[config.mk]
export PLATFORM = asap7
export DESIGN_NAME = sr_flag_arbiter_flat
export DESIGN_NICKNAME = d
export VERILOG_FILES = /design/src/rtl/sr_flag_arbiter_if.sv /design/src/rtl/sr_flag_arbiter.sv /design/src/flat_wrapper.sv
export SDC_FILE = /design/constraint.sdc
export NUM_CORES = 1
export LEC_CHECK = 0
export ABC_AREA = 1
export BUFFER_PORTS_ARGS = -buffer_cell BUFx2_ASAP7_75t_R
export CAP_MARGIN = 20
export CORE_AREA = 1 1 8.2 8.4
export CORNER = BC
export CTS_CLUSTER_DIAMETER = 20
export DETAILED_ROUTE_END_ITERATION = 10
export DIE_AREA = 0 0 9.2 9.4
export REMOVE_ABC_BUFFERS = 1
export SYNTH_ARGS = -nofsm -noshare
export SYNTH_HDL_FRONTEND = slang
export SYNTH_SLANG_ARGS = --single-unit
[constraint.sdc]
# times in ps, capacitances in fF
create_clock -name clk -period 220 [get_ports clk]
set_input_delay 33 -clock clk [delete_from_list [all_inputs] [get_ports clk]]
set_output_delay 33 -clock clk [all_outputs]
set_load 5 [all_outputs]
[src/rtl/sr_flag_arbiter_if.sv]
// Request/response bundle between the control requesters and the flag arbiter.
// Packed per-requester fields: requester k owns cmd[2k+1:2k] and idx[k*IDXW +: IDXW].
interface sr_flag_arbiter_if #(
  parameter int NREQ  = 2,
  parameter int NFLAG = 8,
  parameter int IDXW  = 3
);
  localparam int GIDW = (NREQ > 1) ? $clog2(NREQ) : 1;

  logic [NREQ-1:0]      req;
  logic [2*NREQ-1:0]    cmd;
  logic [NREQ*IDXW-1:0] idx;
  logic [NREQ-1:0]      ack;
  logic [GIDW-1:0]      grant_id;
  logic                 busy;
  logic                 err;
  logic [NFLAG-1:0]     q;

  modport master (output req, cmd, idx, input ack, grant_id, busy, err, q);
  modport slave  (input req, cmd, idx, output ack, grant_id, busy, err, q);
endinterface

[src/rtl/sr_flag_arbiter.sv]
// Round-robin arbiter applying one {s,r} command per 3 cycles to a shared bank of SR flags.
// Define SR_TOGGLE_EN to make cmd 11 toggle the flag; otherwise 11 is rejected with err.
module sr_flag_arbiter #(
  parameter int NREQ  = 2,
  parameter int NFLAG = 8,
  parameter int IDXW  = 3
) (
  input  logic              clk,
  input  logic              reset,
  sr_flag_arbiter_if.slave  bus
);
  localparam int GIDW = (NREQ > 1) ? $clog2(NREQ) : 1;

  typedef enum logic [1:0] {IDLE, APPLY, ACK} state_t;

  state_t           state_q, state_d;
  logic [GIDW-1:0]  rr_q, rr_d;
  logic [GIDW-1:0]  gid_q, gid_d;
  logic [1:0]       cmd_q, cmd_d;
  logic [IDXW-1:0]  idx_q, idx_d;
  logic [NFLAG-1:0] q_q, q_d;
  logic             err_q, err_d;

  logic             found;
  logic [GIDW-1:0]  win;
  logic [NFLAG-1:0] sel;
  logic             bad_idx;

  // Search starts one past the last winner so every waiting requester is reached within NREQ-1 grants.
  always_comb begin
    found = 1'b0;
    win   = '0;
    for (int off = 1; off <= NREQ; off++) begin
      for (int k = 0; k < NREQ; k++) begin
        if (!found && bus.req[k] && (k == (int'(rr_q) + off) % NREQ)) begin
          found = 1'b1;
          win   = GIDW'(k);
        end
      end
    end
  end

  // One-hot flag select; an out-of-range index selects nothing, so q cannot change.
  always_comb begin
    sel     = '0;
    bad_idx = (int'(idx_q) >= NFLAG);
    for (int i = 0; i < NFLAG; i++) begin
      sel[i] = (int'(idx_q) == i);
    end
  end

  always_comb begin
    state_d = state_q;
    rr_d    = rr_q;
    gid_d   = gid_q;
    cmd_d   = cmd_q;
    idx_d   = idx_q;
    q_d     = q_q;
    err_d   = err_q;
    case (state_q)
      IDLE: begin
        if (found) begin
          state_d = APPLY;
          rr_d    = win;
          gid_d   = win;
          cmd_d   = bus.cmd[2*int'(win) +: 2];
          idx_d   = bus.idx[int'(win)*IDXW +: IDXW];
        end
      end
      APPLY: begin
        state_d = ACK;
        err_d   = bad_idx;
        case (cmd_q)
          2'b10:   q_d = q_q | sel;
          2'b01:   q_d = q_q & ~sel;
          2'b11: begin
`ifdef SR_TOGGLE_EN
            q_d = q_q ^ sel;
`else
            err_d = 1'b1;
`endif
          end
          default: q_d = q_q;
        endcase
      end
      ACK: begin
        state_d = IDLE;
        err_d   = 1'b0;
      end
      default: state_d = IDLE;
    endcase
  end

  always_ff @(posedge clk or posedge reset) begin
    if (reset) begin
      state_q <= IDLE;
      rr_q    <= GIDW'(NREQ - 1);
      gid_q   <= '0;
      cmd_q   <= '0;
      idx_q   <= '0;
      q_q     <= '0;
      err_q   <= 1'b0;
    end else begin
      state_q <= state_d;
      rr_q    <= rr_d;
      gid_q   <= gid_d;
      cmd_q   <= cmd_d;
      idx_q   <= idx_d;
      q_q     <= q_d;
      err_q   <= err_d;
    end
  end

  // ack decodes from state so an asynchronous reset removes it without waiting for a clock.
  always_comb begin
    for (int k = 0; k < NREQ; k++) begin
      bus.ack[k] = (state_q == ACK) && (int'(gid_q) == k);
    end
  end

  assign bus.busy     = (state_q != IDLE);
  assign bus.err      = err_q;
  assign bus.q        = q_q;
  assign bus.grant_id = gid_q;
endmodule
[src/flat_wrapper.sv]
// flat-port wrapper written by rule: the top's interface ports become plain ports
module sr_flag_arbiter_flat 
#(
  parameter int NREQ  = 2,
  parameter int NFLAG = 8,
  parameter int IDXW  = 3
)
  (clk, reset, bus_req, bus_cmd, bus_idx, bus_ack, bus_grant_id, bus_busy, bus_err, bus_q);
  sr_flag_arbiter_if #(.NREQ(NREQ), .NFLAG(NFLAG), .IDXW(IDXW)) bus_i ();
  input  logic clk;
  input  logic reset;
  input wire logic [$bits(bus_i.req)-1:0] bus_req;
  input wire logic [$bits(bus_i.cmd)-1:0] bus_cmd;
  input wire logic [$bits(bus_i.idx)-1:0] bus_idx;
  output wire logic [$bits(bus_i.ack)-1:0] bus_ack;
  output wire logic [$bits(bus_i.grant_id)-1:0] bus_grant_id;
  output wire logic [$bits(bus_i.busy)-1:0] bus_busy;
  output wire logic [$bits(bus_i.err)-1:0] bus_err;
  output wire logic [$bits(bus_i.q)-1:0] bus_q;
  assign bus_i.req = bus_req;
  assign bus_i.cmd = bus_cmd;
  assign bus_i.idx = bus_idx;
  assign bus_ack = bus_i.ack;
  assign bus_grant_id = bus_i.grant_id;
  assign bus_busy = bus_i.busy;
  assign bus_err = bus_i.err;
  assign bus_q = bus_i.q;
  sr_flag_arbiter #(.NREQ(NREQ), .NFLAG(NFLAG), .IDXW(IDXW)) u_core (.clk(clk), .reset(reset), .bus(bus_i));
endmodule
==> results of run 1 <==
layer usage:
metal	global-route usage [%]	up-vias	routed length [µm]	share of wire (%)
M7	0	-	0	0
M6	0	0	0	0
M5	2.588	0	17	6.2
M4	1.258	16	17	6.2
M3	8.831	45	139	50
M2	8.898	610	102	37
M1	-	455	-	-
stage by stage:
step / hold slack [ps] / util (%) / power (mW)
detailed placement: 38.22 / 40.15 / 0.7736
finish: 11.13 / 40.57 / 0.8199
global route: 9.936 / 40.57 / 0.8556
floorplan: 35.98 / - / 0.6896
global placement: 37.48 / 40.15 / 0.7674
CTS: 10.08 / 40.57 / 0.8287
power by group:
group	switching (mW)	internal, mW	total [mW]
Sequential	0.0598	0.203	0.262
Clock	0.0367	0.0187	0.0554
Combinational	0.329	0.173	0.502
final timing paths:
| kind | cells past startpoint | to | slack, ps |
|---|---|---|---|
| worst max-delay path | 5 | u_core.bus.q[2]$_DFFE_PP0P_ | 42 |
| worst min-delay path | 3 | u_core.idx_q[2]$_DFFE_PP0P_ | 11 |
| worst max register to register | 5 | u_core.bus.q[2]$_DFFE_PP0P_ | 42 |
| worst min register to register | 1 | u_core.rr_q$_DFFE_PP1P_ | 39 |
| max in group asynchronous | 2 | u_core.rr_q$_DFFE_PP1P_ | 152 |
| min in group asynchronous | 2 | u_core.bus.q[7]$_DFFE_PP0P_ | 23 |
worst min-delay path, delay by kind of cell:
kind                   cells  cell delay [ps]
buffers and inverters      1               11
AND/OR/NAND/NOR            1                8
AO/OA/AOI/OAI              1                6
layout by cell type (no fill, tap or decap), types with 2 or more instances in the layout:
| cell type | instances |
|---|---|
| INVx1 | 16 |
| AND3x1 | 8 |
| NAND2x2 | 10 |
| DFFASRHQNx1 | 18 |
| OAI21x1 | 20 |
| AO21x1 | 2 |
| BUFx2 | 29 |
| OR3x1 | 7 |
| AOI21x1 | 2 |
| NOR2x1 | 7 |
| NAND3x1 | 8 |
| TIEHIx1 | 18 |
| NAND2x1 | 9 |
| INVx2 | 5 |
Yosys cell counts:
cell	n
OR3x1	7
NAND2x1	9
NAND3x1	8
INVx2	5
OA21x2	1
BUFx2	4
NOR2x1	7
AND3x1	8
OR2x2	1
INVx3	1
NAND2x2	10
INVx1	16
DFFASRHQNx1	18
INVx4	1
AOI21x1	2
AO21x1	2
XOR2x2	1
AND2x2	1
TIEHIx1	1
OAI21x1	20
BUFx6f	2
registers in the layout, indices dropped and copies added (netlist names):
name / count
u_core.bus.q: 8
u_core.idx_q: 3
u_core.cmd_q: 2
u_core.state_q: 2
u_core.bus.err: 1
u_core.bus.grant_id: 1
u_core.rr_q: 1
area by class of cell:
class,count,area share [%]
Tap cell,54,7.469
Clock buffer,3,1.037
Inverter,23,5.463
Sequential cell,18,32.37
Tie cell,18,3.734
Timing Repair Buffer,26,8.990
Multi-Input combinational cell,77,40.94
cells by family after synthesis:
group,synth area share [%]
flip-flops,39.59
AO/OA/AOI/OAI,16.50
other,0.2538
XOR/XNOR,0.9306
AND/OR/NAND/NOR,32.66
buffers and inverters,10.07
==> reports/qor.yml, run 1 <==
status:
  status: "completed"
cts:
  cts_resized: 0
  cts_tree: "done"
  clockRootBuffer: "BUFx2"
  htreeDepth: 1
  path_clk_slew_ps: 22
  cts_hold_buf: 0
  cts_buffer_depth: 2
  clk_latency_ps: 33
  numClockSinks: 18
  cts_setup_buffers: 0
  numCtsBuffers: 3
worst_setup_path:
  critical_path_class: "reg -> reg"
  required_ps: 240
  crit_family: "flip-flops"
  cp-start-kind: "register"
  path_common_cell: "NAND2x2"
  path_cells: "INVx4, NAND2x2, AOI21x1, NAND3x1, NAND2x2"
  worst-path-buf-inv: 1
  cp.arrival_ps: 198
  r2r_start: "u_core.cmd_q[0]$_DFFE_PP0P_"
  cpPeakStageDelay_ps: 58
  worstSetupEndpointType: "register"
  slowest_stage: "DFFASRHQNx1"
  cp_max_fo: 9
  startpoint: "u_core.cmd_q[0]$_DFFE_PP0P_"
final_layout:
  syn_to_final_growth_pct: 22.33
  nNetsFinal: 181
  antenna_cells: 0
  finalNonFillerCells: 219
  drive_gt1_share_pct: 30.30
  multi_input_area_um2: 8.631
  fillers: 279
  regArea_um2: 6.823
  postLayoutCellArea_um2: 21.08
grt:
  grt_max_degree: 19
  grt_usage_pct: 4.406
  grt_pass1_wl_um: 494
  grt_pass1_vias: 1155
  overflow: 0
drt:
  route.detailed.drc: 0
  dr.pass1.iters: 2
  wl_per_cell_um: 1.260
  drt-initial-drc-count: 31
  vias: 1126
  routed_via_density: 5.142
  ant_nets: 0
  wl_um: 276
synthesis:
  synth.distinct_cells: 21
  yosysSeqAreaShare_pct: 39.59
  syn_area_um2: 17.23
  synthCells: 125
  ys_top_cells_by_area: "DFFASRHQNx1, OAI21x1, NAND2x2"
  yosysWarnings: 1
  synth_top_cell_by_area: "DFFASRHQNx1"
  ys_seq_elements: 18
  avgSynthCellArea_um2: 0.1379
  synth_top_area_share_pct: 39.59
placement:
  io_buffers: 26
  placed_cells: 216
  place_ws_ps: 45.48
  gp_congestion: 0.4746
  post-dp-hpwl_um: 229.2
  dpl_cell_area_um2: 20.86
timing:
  slew_viol_final: 0
  finClkSkew_ps: 1.973
  fmaxAchievable_mhz: 5624
  tightestPinTransition_ps: 111.7
  tns_ps: 0
  fin_crit_sh_pct: 80.82
  setup_violations: 0
  slew_headroom_pct: 65.10
  hold_viol: 0
  rsz0062_at_grt: "false"
  worst_slack_ps: 42.19
  fin_crit_ps: 177.8
pwr:
  ir_drop_mv: 4.481
  power_density_nw_per_um2: 38890
  power_leakage_nw: 9.500
job:
  maxCapViolCount: 0
min_path:
  hold_start: "bus_idx[5]"
  min_path_type: "in -> reg"
die:
  coreArea_um2: 51.96
  die_w_um: 9.200
  die_y_um: 9.400
  rows: 27
  boundaryPins: 27
  start_util_pct: 33.17
  die_area_um2: 86.48
Power figures use the tool's default switching activity.
==> run 2: changes to the inputs <==
- ABC_AREA: 1 -> 0
- CORE_AREA: 1 1 8.2 8.4 -> 1 1 7.7 7.9
- DIE_AREA: 0 0 9.2 9.4 -> 0 0 8.7 8.9
- clock period: 220 -> 144 ps (I/O delays scaled with it)
==> reports/qor.yml, run 2 <==
status:
  status: "complete, but fails checks"
  violations: "setup timing"
die:
  die_w_um: 8.700
  rows: 25
  die_area_um2: 77.43
  coreArea_um2: 44.83
  start_util_pct: 33.85
  boundaryPins: 27
  die_y_um: 8.900
worst_setup_path:
  cp.arrival_ps: 139
  critical_path_class: "reg -> out"
  r2r_start: "u_core.state_q[1]$_DFFE_PP0P_"
  required_ps: 122
  r2r-end: "u_core.bus.q[3]$_DFFE_PP0P_"
  cp-start-kind: "register"
  worstSetupEndpointType: "output port"
  r2r_setup_slack_ps: -9
  worst_r2r_path_depth: 6
  cp_max_fo: 3
pwr:
  power_leakage_nw: 12.12
  ir_drop_mv: 9.944
  total_power_mw: 1.264
  power_density_nw_per_um2: 57130
timing:
  fin_crit_sh_pct: 111.2
  slew_headroom_pct: 86.46
  worst_slack_ps: -16.11
  finClkSkew_ps: 2.809
  rsz0062_at_grt: "true"
  tightestPinTransition_ps: 43.34
  setup_violations: 14
  fmaxAchievable_mhz: 6246
  slew_viol_final: 0
  hold-worst-slack_ps: 2.607
  fin_crit_ps: 160.1
  hold_viol: 0
cts:
  clockRootBuffer: "BUFx2"
  numCtsBuffers: 3
  htreeDepth: 1
  numClockSinks: 18
  cts_buffer_depth: 2
  cts_tree: "done"
  clk_latency_ps: 34
  cts_hold_buf: 0
  path_clk_slew_ps: 24
final_layout:
  drive_gt1_share_pct: 42.78
  regArea_um2: 6.823
  antenna_cells: 0
  largest_register_ffs: 8
  multi_input_area_um2: 6.955
  finalNonFillerCells: 230
  fillers: 238
  nNetsFinal: 195
  layout_commonest_cell: "BUFx2"
  postLayoutCellArea_um2: 22.13
  final_cell_mix: "BUFx2, BUFx3, DFFASRHQNx1, TIEHIx1, INVx1"
  syn_to_final_growth_pct: 45.82
placement:
  placed_cells: 219
  gp_congestion: 0.5052
  dpl_cell_area_um2: 20.59
  place_ws_ps: -0.08064
  io_buffers: 26
  post-dp-hpwl_um: 254.2
drt:
  wl_um: 317
  wl_m4_um: 27
  m2Wirelength_um: 121
  ant_nets: 0
  drt-initial-drc-count: 8
  dr.pass1.iters: 2
  vias: 1210
  routed_via_density: 5.261
  wl_per_cell_um: 1.378
  route.detailed.drc: 0
  m3_length_um: 162
synthesis:
  synth_top_area_share_pct: 44.96
  synth.distinct_cells: 25
  netlist_top_cells_count: "INVx1, DFFASRHQNx1, AO21x1"
  ys_top_cells_by_area: "DFFASRHQNx1, AO21x1, INVx1"
  syn_area_um2: 15.18
  synthCells: 111
  async_flop_share_pct: 100.0
  ys_seq_elements: 18
  synth_top_cell_by_area: "DFFASRHQNx1"
  avgSynthCellArea_um2: 0.1367
  yosysWarnings: 1
  yosysSeqAreaShare_pct: 44.96
  synth_top_flop_cell: "DFFASRHQNx1"
  synth.most_common_cell: "INVx1"
min_path:
  hold_start: "bus_req[1]"
  hold_depth: 3
  hold_end: "u_core.rr_q$_DFFE_PP1P_"
  min_path_type: "in -> reg"
grt:
  grt_pass1_wl_um: 559
  grt_max_degree: 19
  grt_usage_pct: 5.570
  grt_pass1_vias: 1243
  overflow: 0
job:
  maxCapViolCount: 0
## run 2: worst max-delay path by stage
stage / start / end / cells past startpoint
2_1_floorplan: u_core.state_q[0]$_DFFE_PP0P_ / u_core.bus.q[7]$_DFFE_PP0P_ / 5
4_1_cts: u_core.state_q[0]$_DFFE_PP0P_ / bus_busy / 4
3_5_place_dp: u_core.state_q[0]$_DFFE_PP0P_ / u_core.cmd_q[0]$_DFFE_PP0P_ / 5
5_1_grt: u_core.state_q[1]$_DFFE_PP0P_ / bus_ack[0] / 4
6_report: u_core.state_q[1]$_DFFE_PP0P_ / bus_ack[0] / 4
3_3_place_gp: u_core.state_q[0]$_DFFE_PP0P_ / u_core.bus.q[7]$_DFFE_PP0P_ / 4
## run 2: kinds of logic after synthesis
family | count (synthesis) | share of synthesized area [%]
AND/OR/NAND/NOR | 31 | 19.21
buffers and inverters | 25 | 9.318
AO/OA/AOI/OAI | 34 | 24.11
flip-flops | 18 | 44.96
other | 1 | 0.2882
XOR/XNOR | 2 | 2.113
## run 2: power breakdown
part / switching [mW] / internal [mW] / total (mW)
clock network: 0.0609 / 0.0594 / 0.120
logic: 0.390 / 0.420 / 0.810
registers: 0.0685 / 0.266 / 0.334
## run 2: layout make-up
type                    count  area share (%)
clock buffers               4           1.779
inverters                  22           4.941
multi-input cells          67           31.42
flip-flops and latches     18           30.83
well taps                  50           6.588
tie cells                  18           3.557
repair buffers             51           20.88
## run 2: worst max-delay path, stage by stage (launching register included)
cell         delay (ps)
DFFASRHQNx1          45
BUFx6f               17
INVx5                 6
AND3x1               17
BUFx3                17
## run 2: metal layers
metal / up-vias / GRT usage [%] / share of wire, %
M1: 498 / - / -
M2: 648 / 11.21 / 38
M3: 55 / 12.00 / 51
M4: 9 / 2.220 / 8.5
M5: 0 / 1.417 / 2.2
M6: 0 / 0 / 0
M7: - / 0 / 0
## run 2: timing repair
action	in CTS	in global routing
pin swaps	7	8
endpoints found under the setup margin	11	19
setup buffers	4	3
endpoints found under the hold margin	0	0
gates resized for setup	11	7
## run 2: metrics by stage
step | utilization, % | setup TNS [ps]
after floorplan | - | -147.5
after global placement | 45.92 | 0
after detailed placement | 45.92 | -0.08064
after CTS | 48.23 | -71.31
after global routing | 49.37 | -150.5
final | 49.37 | -86.83
